This run uses the ASAP7 PDK with modified .lib files. The gates' delay, capacitance and power values were changed, so the results differ from those of the original ASAP7. The other PDK files (.lef, .gds, wire RC) are unchanged.

==> src/rtl/pulse_measure.sv <==
// pulse_measure
//   Sits behind the glitch filter. Turns the clean level sig_in into one-cycle
//   rise/fall event pulses and measures every high pulse in clock cycles. Each
//   result is offered on a valid/ready port. If a result completes while an
//   earlier one is still unaccepted, the new result is dropped and a sticky
//   overrun flag is raised.
//
//   Optional feature, enabled by defining PULSE_MEASURE_PERIOD_EN:
//     adds a rise-to-rise period measurement (period / period_valid).
//
//   Reset is synchronous and active-low (reset = 0 at a rising clock edge).
module pulse_measure #(
  parameter int CNT_W = 16
) (
  input  logic             clock,
  input  logic             reset,
  input  logic             sig_in,
  output logic             rise_pulse,
  output logic             fall_pulse,
  output logic [CNT_W-1:0] width,
  output logic             width_sat,
  output logic             width_valid,
  input  logic             width_ready,
  output logic             overrun
`ifdef PULSE_MEASURE_PERIOD_EN
  ,
  output logic [CNT_W-1:0] period,
  output logic             period_valid
`endif
);

  // Counter limits.
  localparam logic [CNT_W-1:0] CNT_MAX  = {CNT_W{1'b1}};
  localparam logic [CNT_W-1:0] CNT_ONE  = {{(CNT_W-1){1'b0}}, 1'b1};
  localparam logic [CNT_W-1:0] CNT_ZERO = {CNT_W{1'b0}};

  // ARM waits for the first low sample after reset, so that a pulse already
  // in progress at reset release is never measured.
  typedef enum logic [1:0] {
    ST_ARM  = 2'd0,
    ST_IDLE = 2'd1,
    ST_HIGH = 2'd2
  } state_t;

  // Saturating increment shared by the width and period counters.
  function automatic logic [CNT_W-1:0] sat_inc(input logic [CNT_W-1:0] value);
    if (value == CNT_MAX) begin
      sat_inc = value;
    end else begin
      sat_inc = value + CNT_ONE;
    end
  endfunction

  state_t           r_state;
  logic             r_sig_d;
  logic [CNT_W-1:0] r_cnt;
  logic             r_cnt_sat;
  logic             r_rise_pulse;
  logic             r_fall_pulse;
  logic [CNT_W-1:0] r_width;
  logic             r_width_sat;
  logic             r_width_valid;
  logic             r_overrun;

  logic             w_rise;
  logic             w_fall;
  logic             w_complete;
  logic             w_xfer;

  // Edge detection against the one-cycle-delayed level, plus handshake events.
  always_comb begin
    w_rise     = sig_in & ~r_sig_d;
    w_fall     = ~sig_in & r_sig_d;
    w_xfer     = r_width_valid & width_ready;
    w_complete = 1'b0;
    if (r_state == ST_HIGH) begin
      w_complete = w_fall;
    end else begin
      w_complete = 1'b0;
    end
  end

  // Delay sig_in by one cycle for edge detection.
  always_ff @(posedge clock) begin
    if (!reset) begin
      r_sig_d <= 1'b0;
    end else begin
      r_sig_d <= sig_in;
    end
  end

  // Measurement FSM: arm, wait for a rise, count high samples, emit edge pulses.
  always_ff @(posedge clock) begin
    if (!reset) begin
      r_state      <= ST_ARM;
      r_cnt        <= CNT_ZERO;
      r_cnt_sat    <= 1'b0;
      r_rise_pulse <= 1'b0;
      r_fall_pulse <= 1'b0;
    end else begin
      r_rise_pulse <= 1'b0;
      r_fall_pulse <= 1'b0;
      case (r_state)
        ST_ARM: begin
          // No pulses and no counting until the line has been seen low.
          if (!sig_in) begin
            r_state <= ST_IDLE;
          end else begin
            r_state <= ST_ARM;
          end
        end
        ST_IDLE: begin
          if (w_rise) begin
            // The sample that shows the rise is the first high sample.
            r_state      <= ST_HIGH;
            r_cnt        <= CNT_ONE;
            r_cnt_sat    <= 1'b0;
            r_rise_pulse <= 1'b1;
          end else begin
            r_state <= ST_IDLE;
          end
        end
        ST_HIGH: begin
          if (w_fall) begin
            // The count is final; the output stage picks it up this edge.
            r_state      <= ST_IDLE;
            r_fall_pulse <= 1'b1;
          end else if (sig_in) begin
            r_cnt <= sat_inc(r_cnt);
            if (r_cnt == CNT_MAX) begin
              r_cnt_sat <= 1'b1;
            end else begin
              r_cnt_sat <= r_cnt_sat;
            end
          end else begin
            r_state <= ST_HIGH;
          end
        end
        default: begin
          r_state <= ST_ARM;
        end
      endcase
    end
  end

  // Result register with valid/ready handshake and sticky overrun.
  always_ff @(posedge clock) begin
    if (!reset) begin
      r_width       <= CNT_ZERO;
      r_width_sat   <= 1'b0;
      r_width_valid <= 1'b0;
      r_overrun     <= 1'b0;
    end else if (w_complete) begin
      if (!r_width_valid || w_xfer) begin
        // Slot empty, or being emptied at this very edge: take the new result.
        r_width       <= r_cnt;
        r_width_sat   <= r_cnt_sat;
        r_width_valid <= 1'b1;
      end else begin
        // Consumer still holds the old result: keep it, drop the new one.
        r_overrun <= 1'b1;
      end
    end else if (w_xfer) begin
      r_width_valid <= 1'b0;
    end else begin
      r_width_valid <= r_width_valid;
    end
  end

  assign rise_pulse  = r_rise_pulse;
  assign fall_pulse  = r_fall_pulse;
  assign width       = r_width;
  assign width_sat   = r_width_sat;
  assign width_valid = r_width_valid;
  assign overrun     = r_overrun;

`ifdef PULSE_MEASURE_PERIOD_EN
  logic [CNT_W-1:0] r_pcnt;
  logic [CNT_W-1:0] r_period;
  logic             r_period_valid;
  logic             r_seen_rise;
  logic             w_rise_evt;

  // Only rises that also produce rise_pulse count as period boundaries.
  always_comb begin
    w_rise_evt = 1'b0;
    if (r_state == ST_IDLE) begin
      w_rise_evt = w_rise;
    end else begin
      w_rise_evt = 1'b0;
    end
  end

  // Free-running rise-to-rise counter; the first rise after arming only starts it.
  always_ff @(posedge clock) begin
    if (!reset) begin
      r_pcnt         <= CNT_ZERO;
      r_period       <= CNT_ZERO;
      r_period_valid <= 1'b0;
      r_seen_rise    <= 1'b0;
    end else begin
      r_period_valid <= 1'b0;
      if (w_rise_evt) begin
        r_pcnt      <= CNT_ONE;
        r_seen_rise <= 1'b1;
        if (r_seen_rise) begin
          r_period       <= r_pcnt;
          r_period_valid <= 1'b1;
        end else begin
          r_period <= r_period;
        end
      end else begin
        r_pcnt <= sat_inc(r_pcnt);
      end
    end
  end

  assign period       = r_period;
  assign period_valid = r_period_valid;
`endif

endmodule

==> config.mk <==
export PLATFORM = asap7
export DESIGN_NAME = pulse_measure
export DESIGN_NICKNAME = d
export VERILOG_FILES = /design/src/rtl/pulse_measure.sv
export SDC_FILE = /design/constraint.sdc
export NUM_CORES = 1
export LEC_CHECK = 0
export ABC_AREA = 1
export BUFFER_PORTS_ARGS = -buffer_cell BUFx2_ASAP7_75t_R
export CAP_MARGIN = 10
export CORE_AREA = 2.5 2.5 11.5 18.4
export CORNER = TC
export DETAILED_ROUTE_END_ITERATION = 16
export DIE_AREA = 0 0 14 20.9
export HOLD_SLACK_MARGIN = 3.0
export PLACE_DENSITY = 0.5
export SETUP_SLACK_MARGIN = 20.0
export SYNTH_ARGS = -nofsm -noshare
export SYNTH_HDL_FRONTEND = slang
export SYNTH_SLANG_ARGS = --single-unit
export TC_NLDM_LIB_FILES = /design/modified/asap7sc7p5t_AO_RVT_TT_nldm_211120.lib /design/modified/asap7sc7p5t_INVBUF_RVT_TT_nldm_220122.lib /design/modified/asap7sc7p5t_OA_RVT_TT_nldm_211120.lib /design/modified/asap7sc7p5t_SIMPLE_RVT_TT_nldm_211120.lib /design/modified/asap7sc7p5t_SEQ_RVT_TT_nldm_220123.lib
export TNS_END_PERCENT = 50
==> constraint.sdc <==
# times in ps, capacitances in fF
create_clock -name clock -period 410 [get_ports clock]
set_clock_uncertainty 10 [all_clocks]
set_input_delay 20.5 -clock clock [delete_from_list [all_inputs] [get_ports clock]]
set_output_delay 20.5 -clock clock [all_outputs]
set_load 1 [all_outputs]
==> asap7_excerpts/config.mk <==
# From asap7/config.mk (excerpt)
# A value set with ?= is a default, which the design's own settings replace.
export DONT_USE_CELLS          = *x1p*_ASAP7* *xp*_ASAP7*
export DONT_USE_CELLS          += SDF* ICG*
export MIN_ROUTING_LAYER       ?= M2
export MIN_CLK_ROUTING_LAYER   ?= M4
export MAX_ROUTING_LAYER       ?= M7
==> asap7_excerpts/tech.lef <==
# From asap7/lef/asap7_tech_1x_201209.lef (excerpt)
LAYER M1
  TYPE ROUTING ;
  DIRECTION VERTICAL ;
  PITCH 0.036 ;
  WIDTH 0.018 ;
END M1
LAYER M2
  TYPE ROUTING ;
  DIRECTION HORIZONTAL ;
  WIDTH 0.018 ;
  PITCH 0.045 0.036 ;
END M2
LAYER M3
  TYPE ROUTING ;
  DIRECTION VERTICAL ;
  PITCH 0.036 ;
  WIDTH 0.018 ;
END M3
LAYER M4
  TYPE ROUTING ;
  DIRECTION HORIZONTAL ;
  PITCH 0.048 ;
  WIDTH 0.024 ;
END M4
LAYER M5
  TYPE ROUTING ;
  DIRECTION VERTICAL ;
  PITCH 0.048 ;
  WIDTH 0.024 ;
END M5
LAYER M6
  TYPE ROUTING ;
  DIRECTION HORIZONTAL ;
  PITCH 0.064 ;
  WIDTH 0.032 ;
END M6
LAYER M7
  TYPE ROUTING ;
  DIRECTION VERTICAL ;
  PITCH 0.064 ;
  WIDTH 0.032 ;
  TYPE ROUTING ;
  DIRECTION VERTICAL ;
END M7
# From asap7/lef/asap7sc7p5t_28_R_1x_220121a.lef (excerpt)
SITE asap7sc7p5t
  CLASS CORE ;
  SIZE 0.054 BY 0.270 ;
END asap7sc7p5t
==> asap7_excerpts/setRC.tcl <==
# From asap7/setRC.tcl (excerpt)
# Resistance in kohm and capacitance in fF, per um of wire. Final timing uses extracted values instead.
set_layer_rc -layer M2 -resistance 4.62311E-02 -capacitance 1.84542E-01
set_layer_rc -layer M3 -resistance 3.63251E-02 -capacitance 1.53955E-01
set_layer_rc -layer M4 -resistance 2.03083E-02 -capacitance 1.89434E-01
set_layer_rc -layer M5 -resistance 1.93005E-02 -capacitance 1.71593E-01
set_layer_rc -layer M6 -resistance 1.18619E-02 -capacitance 1.76146E-01
set_layer_rc -layer M7 -resistance 1.25311E-02 -capacitance 1.47030E-01
set_wire_rc -signal -resistance 3.23151E-02 -capacitance 1.73323E-01
set_wire_rc -clock -resistance 5.13971E-02 -capacitance 1.44549E-01
==> asap7_excerpts/modified/cells.lib <==
/* Modified .lib (not the original ASAP7 values) */
/* An excerpt, not the whole library; the values are the modified ones that the flow read. Cells:
   for some kinds of gate, the type with the most total area after synthesis of the first run. Some
   cells of the worst setup path after synthesis of the first run are included. Delay tables are
   given for some arcs of that path, cut to the rows and columns near its slews and loads. Further
   tables are examples, with their first few index points only. All files have the units and
   conditions of the first. Other cells, attributes and tables are omitted. */
/* /design/modified/asap7sc7p5t_AO_RVT_TT_nldm_211120.lib (modified) */
library (asap7sc7p5t_AO_RVT_TT_nldm_211120) {
  delay_model : table_lookup;
  capacitive_load_unit (1,ff);
  leakage_power_unit : "1pW";
  time_unit : "1ps";
  voltage_unit : "1V";
  nom_voltage : 0.7;
  lu_table_template (delay_template_7x7_x1) {
    variable_1 : input_net_transition;
    variable_2 : total_output_net_capacitance;
  }
  power_lut_template (power_template_7x7_x1) {
    variable_1 : input_transition_time;
    variable_2 : total_output_net_capacitance;
  }
  cell (AO21x1_ASAP7_75t_R) {
    area : 0.08748;
    pin (Y) {
      direction : output;
      function : "(A1 * A2) + (B)";
      max_capacitance : 46.08;
      timing () {
        related_pin : "A1";
        timing_sense : positive_unate;
        timing_type : combinational;
        cell_fall (delay_template_7x7_x1) {
          index_1 ("20, 40, 80");
          index_2 ("1.44, 2.88");
          values ( \
            "19.22, 22.9104", \
            "23.1369, 26.8773", \
            "28.4838, 32.2863" \
          );
        }
      }
    }
    pin (A1) {
      direction : input;
      capacitance : 0.617188;
    }
    pin (A2) {
      direction : input;
      capacitance : 0.632722;
    }
    pin (B) {
      direction : input;
      capacitance : 0.633518;
    }
  }
  cell (AOI21x1_ASAP7_75t_R) {
    area : 0.11664;
    leakage_power () {
      value : 132.037;
    }
    pin (Y) {
      direction : output;
      function : "(!A1 * !B) + (!A2 * !B)";
      max_capacitance : 23.04;
      timing () {
        related_pin : "A2";
        timing_sense : negative_unate;
        timing_type : combinational;
        cell_rise (delay_template_7x7_x1) {
          index_1 ("10, 20");
          index_2 ("0.36, 0.72");
          values ( \
            "7.1435, 8.13729", \
            "8.72837, 9.88141" \
          );
        }
      }
      internal_power () {
        related_pin : "B";
        when : "(!A1 * !A2)";
        rise_power (power_template_7x7_x1) {
          index_1 ("5, 10");
          index_2 ("0.36, 0.72, 1.44");
          values ( \
            "0.154731, 0.157138, 0.160076", \
            "0.151226, 0.154221, 0.15693" \
          );
        }
      }
    }
    pin (A1) {
      direction : input;
      capacitance : 1.2349;
    }
    pin (A2) {
      direction : input;
      capacitance : 1.06925;
    }
    pin (B) {
      direction : input;
      capacitance : 1.25915;
    }
  }
}
/* /design/modified/asap7sc7p5t_INVBUF_RVT_TT_nldm_220122.lib (modified) */
library (asap7sc7p5t_INVBUF_RVT_TT_nldm_211120) {
  lu_table_template (delay_template_7x7_x1) {
    variable_1 : input_net_transition;
    variable_2 : total_output_net_capacitance;
  }
  cell (BUFx2_ASAP7_75t_R) {
    area : 0.0729;
    leakage_power () {
      value : 94.1339;
    }
    pin (Y) {
      direction : output;
      function : "A";
      max_capacitance : 92.16;
    }
    pin (A) {
      direction : input;
      capacitance : 0.747991;
    }
  }
  cell (BUFx6f_ASAP7_75t_R) {
    area : 0.1458;
    pin (Y) {
      direction : output;
      function : "A";
      max_capacitance : 184.32;
      timing () {
        related_pin : "A";
        timing_sense : positive_unate;
        timing_type : combinational;
        cell_fall (delay_template_7x7_x1) {
          index_1 ("10, 20");
          index_2 ("5.76, 11.52, 23.04, 46.08");
          values ( \
            "15.5502, 18.4888, 23.7316, 33.7346", \
            "18.3135, 21.2524, 26.4827, 36.4711" \
          );
        }
      }
    }
    pin (A) {
      direction : input;
      capacitance : 1.68402;
    }
  }
  cell (INVx1_ASAP7_75t_R) {
    area : 0.04374;
    leakage_power () {
      value : 54.7399;
    }
    pin (Y) {
      direction : output;
      function : "!A";
      max_capacitance : 46.08;
      timing () {
        related_pin : "A";
        timing_sense : negative_unate;
        timing_type : combinational;
        cell_rise (delay_template_7x7_x1) {
          index_1 ("5, 10");
          index_2 ("0.72, 1.44");
          values ( \
            "5.24943, 7.47935", \
            "6.61151, 8.82808" \
          );
        }
      }
    }
    pin (A) {
      direction : input;
      capacitance : 0.8617;
    }
  }
}
/* /design/modified/asap7sc7p5t_OA_RVT_TT_nldm_211120.lib (modified) */
library (asap7sc7p5t_OA_RVT_TT_nldm_211120) {
  lu_table_template (delay_template_7x7_x1) {
    variable_1 : input_net_transition;
    variable_2 : total_output_net_capacitance;
  }
  cell (OAI21x1_ASAP7_75t_R) {
    area : 0.11664;
    leakage_power () {
      value : 151.292;
    }
    pin (Y) {
      direction : output;
      function : "(!A1 * !A2) + (!B)";
      max_capacitance : 46.08;
      timing () {
        related_pin : "A1";
        timing_sense : negative_unate;
        timing_type : combinational;
        cell_rise (delay_template_7x7_x1) {
          index_1 ("5, 10");
          index_2 ("0.72, 1.44, 2.88");
          values ( \
            "11.778, 15.0268, 21.4744", \
            "13.5074, 16.7888, 23.2771" \
          );
        }
      }
    }
    pin (A1) {
      direction : input;
      capacitance : 1.50174;
    }
    pin (A2) {
      direction : input;
      capacitance : 1.28587;
    }
    pin (B) {
      direction : input;
      capacitance : 1.68843;
    }
  }
}
/* /design/modified/asap7sc7p5t_SIMPLE_RVT_TT_nldm_211120.lib (modified) */
library (asap7sc7p5t_SIMPLE_RVT_TT_nldm_211120) {
  lu_table_template (delay_template_7x7_x1) {
    variable_1 : input_net_transition;
    variable_2 : total_output_net_capacitance;
  }
  power_lut_template (power_template_7x7_x1) {
    variable_1 : input_transition_time;
    variable_2 : total_output_net_capacitance;
  }
  cell (AND2x2_ASAP7_75t_R) {
    area : 0.08748;
    leakage_power () {
      value : 94.3652;
    }
    pin (Y) {
      direction : output;
      function : "(A * B)";
      max_capacitance : 92.16;
      timing () {
        related_pin : "A";
        timing_sense : positive_unate;
        timing_type : combinational;
        cell_rise (delay_template_7x7_x1) {
          index_1 ("5, 10");
          index_2 ("1.44, 2.88, 5.76");
          values ( \
            "17.4632, 20.6834, 26.2782", \
            "18.5518, 21.7623, 27.3786" \
          );
        }
      }
    }
    pin (A) {
      direction : input;
      capacitance : 0.478493;
    }
    pin (B) {
      direction : input;
      capacitance : 0.521059;
    }
  }
  cell (NAND2x1_ASAP7_75t_R) {
    area : 0.08748;
    leakage_power () {
      value : 53.8289;
    }
    pin (Y) {
      direction : output;
      function : "(!A) + (!B)";
      max_capacitance : 46.08;
      timing () {
        related_pin : "B";
        timing_sense : negative_unate;
        timing_type : combinational;
        cell_fall (delay_template_7x7_x1) {
          index_1 ("20, 40, 80");
          index_2 ("0.72, 1.44");
          values ( \
            "7.55969, 9.70051", \
            "9.54874, 12.5054", \
            "11.826, 15.827" \
          );
        }
      }
      internal_power () {
        related_pin : "B";
        rise_power (power_template_7x7_x1) {
          index_1 ("5, 10");
          index_2 ("0.72, 1.44, 2.88");
          values ( \
            "0.126032, 0.131045, 0.135106", \
            "0.121074, 0.125002, 0.129545" \
          );
        }
      }
    }
    pin (A) {
      direction : input;
      capacitance : 1.37635;
    }
    pin (B) {
      direction : input;
      capacitance : 1.37656;
    }
  }
  cell (NAND2x2_ASAP7_75t_R) {
    area : 0.1458;
    pin (Y) {
      direction : output;
      function : "(!A) + (!B)";
      max_capacitance : 92.16;
      timing () {
        related_pin : "B";
        timing_sense : negative_unate;
        timing_type : combinational;
        cell_rise (delay_template_7x7_x1) {
          index_1 ("10, 20, 40, 80");
          index_2 ("2.88, 5.76, 11.52, 23.04");
          values ( \
            "9.87582, 14.2246, 22.8065, 39.7447", \
            "12.5203, 16.873, 25.4176, 42.4607", \
            "16.7583, 22.2608, 31.0887, 47.9775", \
            "22.8644, 30.273, 41.4421, 59.1085" \
          );
        }
      }
    }
    pin (A) {
      direction : input;
      capacitance : 2.67165;
    }
    pin (B) {
      direction : input;
      capacitance : 2.83493;
    }
  }
  cell (NOR2x1_ASAP7_75t_R) {
    area : 0.08748;
    leakage_power () {
      value : 92.731;
    }
    pin (Y) {
      direction : output;
      function : "(!A * !B)";
      max_capacitance : 46.08;
    }
    pin (A) {
      direction : input;
      capacitance : 1.0314;
    }
    pin (B) {
      direction : input;
      capacitance : 1.0477;
    }
  }
  cell (NOR2x2_ASAP7_75t_R) {
    area : 0.1458;
    pin (Y) {
      direction : output;
      function : "(!A * !B)";
      max_capacitance : 92.16;
      timing () {
        related_pin : "B";
        timing_sense : negative_unate;
        timing_type : combinational;
        cell_fall (delay_template_7x7_x1) {
          index_1 ("10, 20, 40");
          index_2 ("5.76, 11.52");
          values ( \
            "14.8504, 23.3832", \
            "18.0149, 26.4943", \
            "23.7085, 32.9468" \
          );
        }
      }
    }
    pin (A) {
      direction : input;
      capacitance : 1.98871;
    }
    pin (B) {
      direction : input;
      capacitance : 2.11235;
    }
  }
  cell (OR2x2_ASAP7_75t_R) {
    area : 0.08748;
    leakage_power () {
      value : 132.164;
    }
    pin (Y) {
      direction : output;
      function : "(A) + (B)";
      max_capacitance : 92.16;
      timing () {
        related_pin : "A";
        timing_sense : positive_unate;
        timing_type : combinational;
        cell_rise (delay_template_7x7_x1) {
          index_1 ("5, 10, 20");
          index_2 ("1.44, 2.88, 5.76");
          values ( \
            "22.9888, 27.1807, 34.6794", \
            "25.1808, 29.3924, 36.8946", \
            "29.3648, 33.5221, 41.0211" \
          );
        }
      }
    }
    pin (A) {
      direction : input;
      capacitance : 0.567523;
    }
    pin (B) {
      direction : input;
      capacitance : 0.583256;
    }
  }
  cell (XOR2x2_ASAP7_75t_R) {
    area : 0.16038;
    leakage_power () {
      value : 145.97;
    }
    pin (Y) {
      direction : output;
      function : "(A * !B) + (!A * B)";
      max_capacitance : 92.16;
      timing () {
        related_pin : "A";
        timing_sense : positive_unate;
        timing_type : combinational;
        when : "!B";
        cell_rise (delay_template_7x7_x1) {
          index_1 ("5, 10");
          index_2 ("1.44, 2.88");
          values ( \
            "19.0378, 22.2665", \
            "20.0348, 23.2613" \
          );
        }
      }
    }
    pin (A) {
      direction : input;
      capacitance : 1.2063;
    }
    pin (B) {
      direction : input;
      capacitance : 1.27336;
    }
  }
}
/* /design/modified/asap7sc7p5t_SEQ_RVT_TT_nldm_220123.lib (modified) */
library (asap7sc7p5t_SEQ_RVT_TT_nldm_220123) {
  lu_table_template (delay_template_7x7) {
    variable_1 : input_net_transition;
    variable_2 : total_output_net_capacitance;
  }
  power_lut_template (passive_power_template_7x1) {
    variable_1 : input_transition_time;
  }
  cell (DFFHQNx1_ASAP7_75t_R) {
    area : 0.2916;
    leakage_power () {
      value : 195.276;
    }
    pin (QN) {
      direction : output;
      function : "IQN";
      max_capacitance : 46.08;
      timing () {
        related_pin : "CLK";
        timing_sense : non_unate;
        timing_type : rising_edge;
        cell_rise (delay_template_7x7) {
          index_1 ("5, 10");
          index_2 ("2.88, 5.76, 11.52");
          values ( \
            "56.1132, 68.6223, 90.839", \
            "57.7421, 70.2496, 92.4663" \
          );
        }
      }
    }
    pin (CLK) {
      direction : input;
      capacitance : 0.545946;
      internal_power () {
        when : "(!D * !QN)";
        fall_power (passive_power_template_7x1) {
          index_1 ("5, 10");
          values ( \
            "0.395948, 0.393579" \
          );
        }
      }
    }
    pin (D) {
      direction : input;
      capacitance : 0.642645;
    }
    ff (IQN,IQNN) {
      clocked_on : "CLK";
      next_state : "!D";
    }
  }
}
# results with the modified .lib
# Yosys cells after proc, flatten, opt, wreduce, memory -nomap -nowiden
# Index checks and enable logic that the tools add are counted.
# Widths: inputs -> output; s select.
# word_totals
regBits	41
output_inout_bits	21
elab_cells	60
inputBits	4
# op_classes
add_sub_neg	1
eq_ne	10
muxes	21
reduce_logical	12
bitwise	6
# ops
cell	count
$mux 16	4
$pmux 16 s2	1
$add 16x1->16 const B	1
$eq 16x16->1 const B	1
$mux 1	11
$reduce_and 2->1	5
$reduce_and 5->1	2
$ne 2x2->1 const B	4
$mux 2	3
$pmux 2 s3	1
$ne 2x1->1 const B	2
$reduce_bool 2->1	2
$and 1x1->1	3
$ne 3x3->1 const B	1
$not 1->1	3
$eq 2x1->1 const B	1
$eq 2x2->1 const B	1
$logic_not 2->1	1
$pmux 1 s2	1
$logic_not 1->1	1
$logic_or 1x1->1	1

# Logic depth before layout (Yosys ltp)
# Gate-level depths: netlist of the first run.
# depth
depth_word	5
mapped_depth	9

# Worst setup path before layout of the first run
# No wires, ideal clock.
# synth_path
path_kind	register to register
start	register r_cnt[7]
end	register r_cnt[12]
t_arrival_ps	218.7
path_buffers	1
path_slack_ps	161.9
path_stages_with_launch	9
synth_period_minus_slack_ps	248.1
required_time_ps	380.6
setup_time_ps	19.4
cell_sequence	DFFHQNx1 NOR2x2 NAND2x2 NOR2x2 AO21x1 BUFx6f NAND2x2 NAND2x1 AOI21x1
# synth_via
elab_chain_len	5
word_cells_on_any_way	8
cone_classes	add/sub (1); eq/ne (2); mux (4); reduce/logical (1)
# synth_lines
item	line	rtl
from (decl)	56	logic [CNT_W-1:0] r_cnt;
from (signal assigned)	129	r_cnt <= sat_inc(r_cnt);
$add 16x1->16	50	sat_inc = value + CNT_ONE;
$mux 16	47	if (value == CNT_MAX) begin
$mux 16	128	end else if (sig_in) begin
$mux 16	124	if (w_fall) begin
$pmux 16 s2	103	case (r_state)
# Several ways; a longest one is shown, not always the timed one. The select of a mux whose other input is x is not followed.
# A chain may end at the register's enable or synchronous reset.

# Final worst setup path of the first run
# layout_path
start	register r_cnt[0]
end	register r_cnt[5]
# The elaborated chain is that of the path after synthesis.

# The excerpt's cells in the synthesized netlist of the first run
# synth_cell_usage
cell_type	count	area_um2
DFFHQNx1	41	11.956
AOI21x1	52	6.065
NAND2x1	37	3.237
AO21x1	28	2.449
INVx1	53	2.318
NOR2x1	22	1.925
AND2x2	10	0.875
NOR2x2	6	0.875
BUFx2	6	0.437
NAND2x2	3	0.437
BUFx6f	2	0.292
OR2x2	2	0.175
XOR2x2	1	0.160
OAI21x1	1	0.117
types not in the excerpt (9)	19	3.018
total	283	34.336

# Worst setup path after synthesis of the first run, arc by arc
# No wires, ideal clock.
# synth_launch
path_kind	register to register
launch_clock_arrival_ps	0.0
# synth_arcs
cell_type	pins	edge_in_out	in_slew_ps	fanout	output_load_fF	cell_delay_ps	t_out_ps
DFFHQNx1	CLK->QN	rise->rise	0.0	6	7.04	71.9	71.9
NOR2x2	A->Y	rise->fall	67.1	2	4.16	27.3	99.2
NAND2x2	B->Y	fall->rise	28.7	2	2.97	14.5	113.8
NOR2x2	B->Y	rise->fall	18.0	8	9.12	22.3	136.1
AO21x1	A1->Y	fall->fall	33.3	1	1.68	22.5	158.5
BUFx6f	A->Y	fall->fall	11.6	10	13.18	19.7	178.2
NAND2x2	B->Y	fall->rise	15.3	7	9.62	21.4	199.6
NAND2x1	B->Y	rise->fall	38.3	1	1.07	10.8	210.4
AOI21x1	A2->Y	fall->rise	12.5	1	0.64	8.4	218.7
# synth_path_end
t_arrival_ps	218.7
required_time_ps	380.6
path_slack_ps	161.9

# results with the modified .lib
==> results of run 1 <==
==> cell families (layout without fill, tap and decap cells) <==
group,count (synthesis),count (layout),share of synthesized area [%]
xor+xnor,1,1,0.467
simple gates,86,86,24.0
flops,41,41,34.8
buf+inv,64,93,9.47
compound gates,91,91,31.2
==> critical path, stage by stage, from the launching register on <==
cell,delay [ps]
DFFHQNx1,70
NOR2x2,32
NAND2x2,19
NOR2x2,25
AO21x1,53
NAND2x2,38
NAND2x1,13
AOI21x1,9
==> layer usage <==
layer / GRT usage, % / vias up / share of wire (%)
M7: 0 / - / 0
M2: 4.90 / 1196 / 32
M6: 0 / 0 / 0
M3: 7.39 / 45 / 61
M5: 1.27 / 0 / 4.4
M1: - / 946 / -
M4: 0.582 / 25 / 2.2
==> stage by stage <==
stage               total power [mW]  instance area [sq um]  hold WS, ps  util, %
global placement               0.107                   38.7         34.5     27.8
floorplan                      0.104                   34.3         11.4        -
global route                   0.185                   40.0         4.89     28.7
finish                         0.179                   40.0         5.92     28.7
CTS                            0.181                   40.0         4.93     28.7
detailed placement             0.107                   38.9         35.0     27.9
==> cell type report <==
| type | instances | area (sq um) | area share, % |
|---|---|---|---|
| Timing Repair Buffer | 30 | 2.27 | 5.69 |
| Clock buffer | 6 | 0.685 | 1.71 |
| Inverter | 55 | 2.43 | 6.09 |
| Sequential cell | 41 | 12.0 | 29.9 |
| Clock inverter | 2 | 0.146 | 0.364 |
| Tap cell | 116 | 3.38 | 8.45 |
| Multi-Input combinational cell | 178 | 19.1 | 47.8 |
==> worst max-delay path by stage <==
| stage | slack, ps | to |
|---|---|---|
| 2_1_floorplan | 162 | r_cnt[12] |
| 3_3_place_gp | 121 | r_cnt[5] |
| 3_5_place_dp | 117 | r_cnt[5] |
| 4_1_cts | 120 | r_cnt[5] |
| 5_1_grt | 109 | r_cnt[6] |
| 6_report | 119 | r_cnt[5] |
==> report_power, final <==
group	internal [mW]	switching (mW)	total, mW	leakage [nW]
Clock	0.0265	0.0481	0.0746	0.741
Combinational	0.00535	0.0134	0.0187	20.2
Sequential	0.0829	0.00265	0.0855	7.65
==> cells in the mapped netlist, drive strengths merged <==
| cell type | n | area [sq um] |
|---|---|---|
| INV | 55 | 2.43 |
| AOI21 | 52 | 6.07 |
| DFFHQN | 41 | 12.0 |
| NAND2 | 40 | 3.67 |
| AO21 | 28 | 2.45 |
| NOR2 | 28 | 2.80 |
| AND2 | 11 | 1.02 |
| BUF | 9 | 0.816 |
| AO31 | 7 | 1.63 |
| AND3 | 3 | 0.262 |
| NAND3 | 2 | 0.321 |
| OR2 | 2 | 0.175 |
| AOI221 | 1 | 0.204 |
| AOI22 | 1 | 0.146 |
| OA21 | 1 | 0.102 |
| OAI21 | 1 | 0.117 |
| XOR2 | 1 | 0.160 |
==> state kept, by name (all words and copies together), names as in the netlist <==
name	cells
r_cnt	16
width	16
r_state	2
fall_pulse	1
overrun	1
r_cnt_sat	1
r_sig_d	1
rise_pulse	1
width_sat	1
width_valid	1
==> what timing repair did <==
item                      4_1_cts  5_1_grt
hold buffers                    4        0
hold endpoints to repair        7        0
gates resized for setup         0        0
==> impl_metrics.tcl, run 1 <==
set metrics [dict create \
    status "finished clean" \
    die_area_sq_um 293 \
    critPathRequiredTime_ps 433 \
    fmax_mhz 3440 \
    yosysWarnings 1 \
    nFillCells 677 \
    worst_pin_slew_ps 134 \
    cts_tree "built" \
    reg2reg_to "r_cnt[5]" \
    most-common-layout-cells "53 x INVx1, 52 x AOI21x1, 41 x DFFHQNx1, 37 x NAND2x1" \
    end_kind "flip-flop" \
    drive_gt1_share_pct 22.8 \
    route.m3.wl_microns 420 \
    p_per_area_nw_per_um2 4470 \
    path_clk_slew_ps 23 \
    grt_pass1_vias 2208 \
    wl_m2_microns 217 \
    dp_hpwl_microns 534 \
    vias 2212 \
    tns_ps 0 \
    syn_inst 283 \
    ys_seq_elements 41 \
    slew_headroom_pct 58.2 \
    grt_usage_pct 2.97 \
    grt_max_degree 35 \
    antenna-diode-count 0 \
    detail_route.wl_per_cell_microns 1.60 \
    setup_viol 0 \
    min_path_type "in -> reg" \
    wl_microns 683 \
    core_sq_um 140 \
    r2r_setup_slack_ps 119 \
    hp-start "width_ready" \
    io_pins 25 \
    setup_ws_ps 119 \
    hold_path_depth 5 \
    dieHeight_microns 20.9 \
    dieWidth_microns 14 \
    rsz0062_at_grt "false" \
    remaining_drc_errors 0 \
    ant_nets 0 \
    initial_core_util_pct 24.6 \
    min_period_ps 291 \
    hold_violations 0 \
    path_class "reg -> reg" \
    mostFrequentLayoutCell "INVx1" \
    synth_area_sq_um 34.3 \
    r2r-start "r_cnt[0]" \
    worstPathArrival_ps 314 \
    ir_drop_uv 1310 \
    startpoint_type "flip-flop" \
    timing.max_cap.violations 0 \
    r2r_cells 7 \
    firstDrtPassIters 2 \
    clk-insertion-delay-late_ps 47 \
    wl_m4_microns 15 \
    htreeDepth 2 \
    final-instance-count-excl-fill 428 \
    fin_crit_sh_pct 70.9 \
    cts_setup_buffers 0 \
    yosysUniqueCellTypes 23 \
    cp_max_fo 10 \
    finish.net_count 315 \
    leakagePower_nw 28.6 \
    synth_nets 287 \
    syn_avg_cell_area_sq_um 0.121 \
    post_drt_via_cell_ratio 5.17 \
    slew_viol_final 0 \
    rows 58 \
    cts_made_buffers 5 \
    ys_seq_area_share_pct 34.8 \
    port_buffers 24 \
    crit_start "r_cnt[0]" \
    clk_path_buf_depth 2 \
    cts-root-buf "BUFx4" \
    min_to "overrun" \
    dpl.cell_count 416 \
    area_growth_pct 16.5 \
    gp_congestion 0.530 \
    drt_iter0_drc 51 \
    grt-ovfl-total 0 \
    clkSinkCount 41 \
    post-place-ws_ps 117 \
    grt_pass1_wl_microns 1110 \
]
(Power assumes the default switching activity.)
==> run 2: changes to the inputs <==
--- a/config.mk
+++ b/config.mk
@@ -5,13 +5,13 @@
 export SDC_FILE = /design/constraint.sdc
 export NUM_CORES = 1
 export LEC_CHECK = 0
-export ABC_AREA = 1
+export ABC_AREA = 0
 export BUFFER_PORTS_ARGS = -buffer_cell BUFx2_ASAP7_75t_R
 export CAP_MARGIN = 10
-export CORE_AREA = 2.5 2.5 11.5 18.4
+export CORE_AREA = 2.5 2.5 10.6 16.8
 export CORNER = TC
 export DETAILED_ROUTE_END_ITERATION = 16
-export DIE_AREA = 0 0 14 20.9
+export DIE_AREA = 0 0 13.1 19.3
 export HOLD_SLACK_MARGIN = 3.0
 export PLACE_DENSITY = 0.5
 export SETUP_SLACK_MARGIN = 20.0
==> constraint.sdc (replaced) <==
# times in ps, capacitances in fF
create_clock -name clock -period 299 [get_ports clock]
set_clock_uncertainty 10 [all_clocks]
set_input_delay 14.95 -clock clock [delete_from_list [all_inputs] [get_ports clock]]
set_output_delay 14.95 -clock clock [all_outputs]
set_load 1 [all_outputs]
# results with the modified .lib
==> run 2 against run 1 <==
  * The flow now finishes with violations (negative setup slack)
  * Combinational power increased by 11%
  * Clock power increased by 23%
  * Hold slack improved by 3.3 ps
  * Power increased by 27%
  * Final cell count decreased by 12%
  * Die area decreased by 14%
  * Register-to-register slack got worse by 140 ps
  * Critical path depth decreased by 2
  * Synthesized area decreased by 19%
  * Critical endpoint is now r_cnt[0]
  * Largest power group unchanged
==> impl_metrics.tcl, run 2 <==
set metrics [dict create \
    remaining_drc_errors 0 \
    clkSinkCount 41 \
    ys_seq_elements 41 \
    ir_drop_uv 2230 \
    drive_gt1_share_pct 42.7 \
    setup_viol 15 \
    vias 2110 \
    dieWidth_microns 13.1 \
    path_class "reg -> reg" \
    hold_violations 0 \
    min_period_ps 320 \
    rows 52 \
    core_sq_um 113 \
    synth-main-ff-cell "DFFHQNx1" \
    cts_tree "built" \
    synth_area_sq_um 27.7 \
    mostFrequentLayoutCell "INVx1" \
    rsz0062_at_grt "true" \
    htreeDepth 2 \
    ant_nets 0 \
    fin_crit_sh_pct 107 \
    hold_ws_ps 9.20 \
    fmax_mhz 3130 \
    ys_seq_area_share_pct 43.2 \
    cts-root-buf "BUFx4" \
    cpMostUsedCell "OR3x1" \
    die_area_sq_um 253 \
    synth_area_leader_cell "DFFHQNx1" \
    syn_inst 221 \
    grt_pass1_wl_microns 971 \
    hold_path_depth 4 \
    final-instance-count-excl-fill 378 \
    dieHeight_microns 19.3 \
    timing.max_cap.violations 0 \
    synth_top_area_share_pct 43.2 \
    synth_nets 225 \
    worst_pin_slew_ps 87.0 \
    gp_congestion 0.498 \
    cts_made_buffers 5 \
    setup_ws_ps -20.6 \
    worstPathArrival_ps 351 \
    drt_iter0_drc 80 \
    critPathRequiredTime_ps 331 \
    cp_num_buf_inv 0 \
    crit_family "simple AND/OR/NAND/NOR gates" \
    path_clk_slew_ps 21 \
    grt_usage_pct 2.99 \
    dp_hpwl_microns 448 \
    firstDrtPassIters 3 \
    area_growth_pct 27.9 \
    clk_path_buf_depth 2 \
    grt_max_degree 35 \
    crit_chain "OR3x1 > OR5x1 > OA21x2 > OR3x1 > OA211x2" \
    end_kind "flip-flop" \
    clk-insertion-delay-late_ps 47 \
    status "complete, but fails checks" \
    syn_avg_cell_area_sq_um 0.125 \
    cp_slowest_cell "OR5x1" \
    grt_pass1_vias 1972 \
    async_flop_share_pct 0 \
    total_power_mw 0.227 \
    slew_headroom_pct 72.8 \
    port_buffers 24 \
    yosysWarnings 1 \
    wl_microns 611 \
    nFillCells 573 \
    dpl.cell_count 358 \
    r2r_cells 5 \
    ys_top_cells_by_area "DFFHQNx1 43%, OA211x2 12%, INVx1 7.0%, AO32x1 5.9%, NAND2x1 5.4%" \
    detail_route.wl_per_cell_microns 1.62 \
    cp_max_fo 8 \
    leakagePower_nw 30.0 \
    initial_core_util_pct 24.5 \
    startpoint_type "flip-flop" \
    p_per_area_nw_per_um2 6430 \
    slew_viol_final 0 \
    grt-ovfl-total 0 \
    violations "negative setup slack" \
    most-common-layout-cells "44 x INVx1, 40 x DFFHQNx1, 30 x BUFx2, 29 x OA211x2, 25 x BUFx3" \
    post_drt_via_cell_ratio 5.58 \
    antenna-diode-count 0 \
    io_pins 25 \
    yosysUniqueCellTypes 25 \
    min_path_type "in -> reg" \
    synth.most_common_cell "INVx1" \
    synth_commonest_cells "44 x INVx1, 41 x DFFHQNx1, 29 x OA211x2" \
    crit_cells 5 \
    finish.net_count 277 \
    cp_slowest_stage_delay_ps 69 \
]
## run 2: area by class of cell
type / instances / area [sq um] / share of cell area, %
sequential: 41 / 12.0 / 33.8
inverter: 44 / 1.92 / 5.44
tap: 104 / 3.03 / 8.57
timing repair buffer: 59 / 4.96 / 14.0
clock inverter: 3 / 0.190 / 0.535
multi-input combinational: 122 / 12.8 / 36.2
clock buffer: 5 / 0.510 / 1.44
## run 2: what timing repair did
item,4_1_cts,5_1_grt
cloned,1,0
endpoints found under the hold margin,9,0
hold buffers,6,0
setup endpoints to repair,17,17
pin swaps,10,11
setup buffers,2,3
resized for setup,5,1
## run 2: kinds of logic after synthesis
family / share of synthesized area, %
AO/OA/AOI/OAI: 26.5
AND/OR/NAND/NOR: 18.7
buffers and inverters: 11.0
XOR/XNOR: 0.579
flip-flops: 43.2
## run 2: worst min-delay path, stage by stage
cell and delay (ps):
BUFx2 12, BUFx2 13, BUFx2 19, AND2x2 20
## run 2: worst paths after layout
kind              slack [ps]  endpoint     start
setup / recovery         -21  r_cnt[0]  r_cnt[1]
hold / removal             9   r_sig_d    sig_in
setup reg to reg         -21  r_cnt[0]  r_cnt[1]
hold reg to reg           47   overrun   overrun
## run 2: stage by stage
step	TNS, ps	worst slack, ps	instance area (sq um)	util (%)
after floorplan	-348	-31.9	27.8	-
after global placement	-165	-25.4	33.6	29.7
after detailed placement	-191	-28.1	33.6	29.7
after CTS	-259	-24.5	35.1	31.1
after global routing	-339	-29.0	35.4	31.3
final	-212	-20.6	35.4	31.3
## run 2: power by group
group / internal, mW / switching (mW) / total (mW) / leakage (nW)
combinational: 0.00787 / 0.0129 / 0.0208 / 21.7
sequential: 0.113 / 0.00183 / 0.115 / 7.69
clock: 0.0273 / 0.0646 / 0.0919 / 0.603
## run 2: layer usage
layer | part of all wire, % | wire length (microns) | vias to the layer above | global-route usage, %
M1 | - | - | 870 | -
M2 | 36 | 223 | 1130 | 5.53
M3 | 53 | 323 | 89 | 6.64
M4 | 6.1 | 37 | 21 | 0.852
M5 | 4.3 | 26 | 0 | 1.38
M6 | 0 | 0 | 0 | 0
M7 | 0 | 0 | - | 0
==> run 3: changes to the inputs <==
--- a/config.mk
+++ b/config.mk
@@ -10,6 +10,7 @@
 export CAP_MARGIN = 10
 export CORE_AREA = 2.5 2.5 10.6 16.8
 export CORNER = TC
+export CTS_BUF_LIST = BUFx8_ASAP7_75t_R BUFx16f_ASAP7_75t_R
 export DETAILED_ROUTE_END_ITERATION = 16
 export DIE_AREA = 0 0 13.1 19.3
 export HOLD_SLACK_MARGIN = 3.0
# results with the modified .lib
==> run 3 against run 2 <==
  * First-iteration DRC count is 3.8% lower
  * Hold slack worse by 4.4 ps
  * Routed wire length rose by 0.16%
  * Power is 11% higher
  * Highest routed layer unchanged
  * Design area is 0.12% lower
  * The flow still finishes with violations (negative setup slack)
  * Critical path type unchanged
  * Global-route usage barely moved
==> impl_metrics.tcl, run 3 (synthesis results as in run 2) <==
set metrics [dict create \
    grt_pass1_wl_microns 971 \
    end_kind "flip-flop" \
    final_util_pct 31.3 \
    core_sq_um 113 \
    wl_m2_microns 219 \
    grt_pass1_vias 1962 \
    remaining_drc_errors 0 \
    antenna-diode-count 0 \
    route.m3.wl_microns 326 \
    seqCellArea_sq_um 12.0 \
    worst_pin_slew_ps 94.9 \
    p_per_area_nw_per_um2 7150 \
    status "complete, but fails checks" \
    clkSinkCount 41 \
    most-common-layout-cells "44 x INVx1, 40 x DFFHQNx1, 29 x OA211x2, 27 x BUFx2, 25 x BUFx3" \
    htreeDepth 2 \
    grt-ovfl-total 0 \
    grt_max_degree 35 \
    worstPathArrival_ps 347 \
    firstDrtPassIters 4 \
    slew_viol_final 0 \
    cts_made_buffers 5 \
    area_growth_pct 27.7 \
    ant_nets 0 \
    clk_path_buf_depth 2 \
    finish.net_count 273 \
    hold_ws_ps 4.84 \
    rows 52 \
    slew_headroom_pct 70.3 \
    cts-root-buf "BUFx8" \
    wl_microns 612 \
    min_path_type "in -> reg" \
    setup_ws_ps -23.3 \
    violations "negative setup slack" \
    mostFrequentLayoutCell "INVx1" \
    startpoint_type "flip-flop" \
    nFillCells 568 \
    min_period_ps 322 \
    dp_hpwl_microns 448 \
    post_drt_via_cell_ratio 5.63 \
    fmax_mhz 3100 \
    io_pins 25 \
    fin_crit_sh_pct 108 \
    port_buffers 24 \
    path_class "reg -> reg" \
    hold_violations 0 \
    multi_input_area_sq_um 12.9 \
    wl_m4_microns 39 \
    path_clk_slew_ps 14 \
    dieHeight_microns 19.3 \
    initial_core_util_pct 24.5 \
    clk-insertion-delay-late_ps 39 \
    dieWidth_microns 13.1 \
    drive_gt1_share_pct 41.9 \
    rsz0062_at_grt "true" \
    cp_max_fo 7 \
    cts_tree "built" \
    drt_iter0_drc 77 \
    setup_viol 16 \
    die_area_sq_um 253 \
    gp_congestion 0.498 \
    grt_usage_pct 3.01 \
    timing.max_cap.violations 0 \
    ir_drop_uv 2510 \
    detail_route.wl_per_cell_microns 1.64 \
    critPathRequiredTime_ps 323 \
    post-place-ws_ps -28.1 \
    vias 2107 \
    leakagePower_nw 29.8 \
]
[run 3: stage by stage]
stage | cells | area (sq um) | setup TNS [ps] | power, mW
final | 374 | 35.4 | -275 | 0.253
after global routing | 374 | 35.4 | -390 | 0.262
after detailed placement | 358 | 33.6 | -191 | 0.139
after floorplan | 221 | 27.8 | -348 | 0.133
after CTS | 373 | 35.2 | -287 | 0.256
after global placement | 358 | 33.6 | -165 | 0.139
[run 3: final cells by class]
cell class,instances,share of cell area (%)
multi-input cells,123,36.5
flip-flops and latches,41,33.9
repair buffers,54,12.6
well taps,104,8.58
inverters,44,5.44
clock buffers,5,2.47
clock inverters,3,0.536
[run 3: worst max-delay path: stages, from the launching register on]
cell      delay (ps)
DFFHQNx1          52
OR3x1             53
OR5x1             75
BUFx3             23
BUFx3             20
OA211x2           39
AO21x1            16
OA21x2            26
[run 3: worst paths after layout]
kind              slack, ps        end  cells past startpoint      from
setup / recovery        -23  r_cnt[14]                      7  r_cnt[0]
hold / removal            5    r_sig_d                      3    sig_in
setup reg to reg        -23  r_cnt[14]                      7  r_cnt[0]
hold reg to reg          47    overrun                      2   overrun
[run 3: routing by layer]
layer / share of wire, % / track usage [%] / vias up
M1: - / - / 864
M2: 36 / 5.40 / 1141
M3: 53 / 6.67 / 78
M4: 6.4 / 0.981 / 24
M5: 4.4 / 1.44 / 0
M6: 0 / 0 / 0
M7: 0 / 0 / -
[run 3: timing repair]
action | in CTS | in global routing
endpoints found under the hold margin | 4 | 0
resized for setup | 0 | 1
gates cloned | 1 | 0
setup buffers | 3 | 1
hold buffers | 3 | 0
setup endpoints to repair | 16 | 17
pin swaps | 8 | 7
[run 3: report_power, final]
group | switching (mW) | total, mW | internal (mW)
Clock | 0.0670 | 0.117 | 0.0495
Combinational | 0.0127 | 0.0201 | 0.00741
Sequential | 0.00183 | 0.116 | 0.114
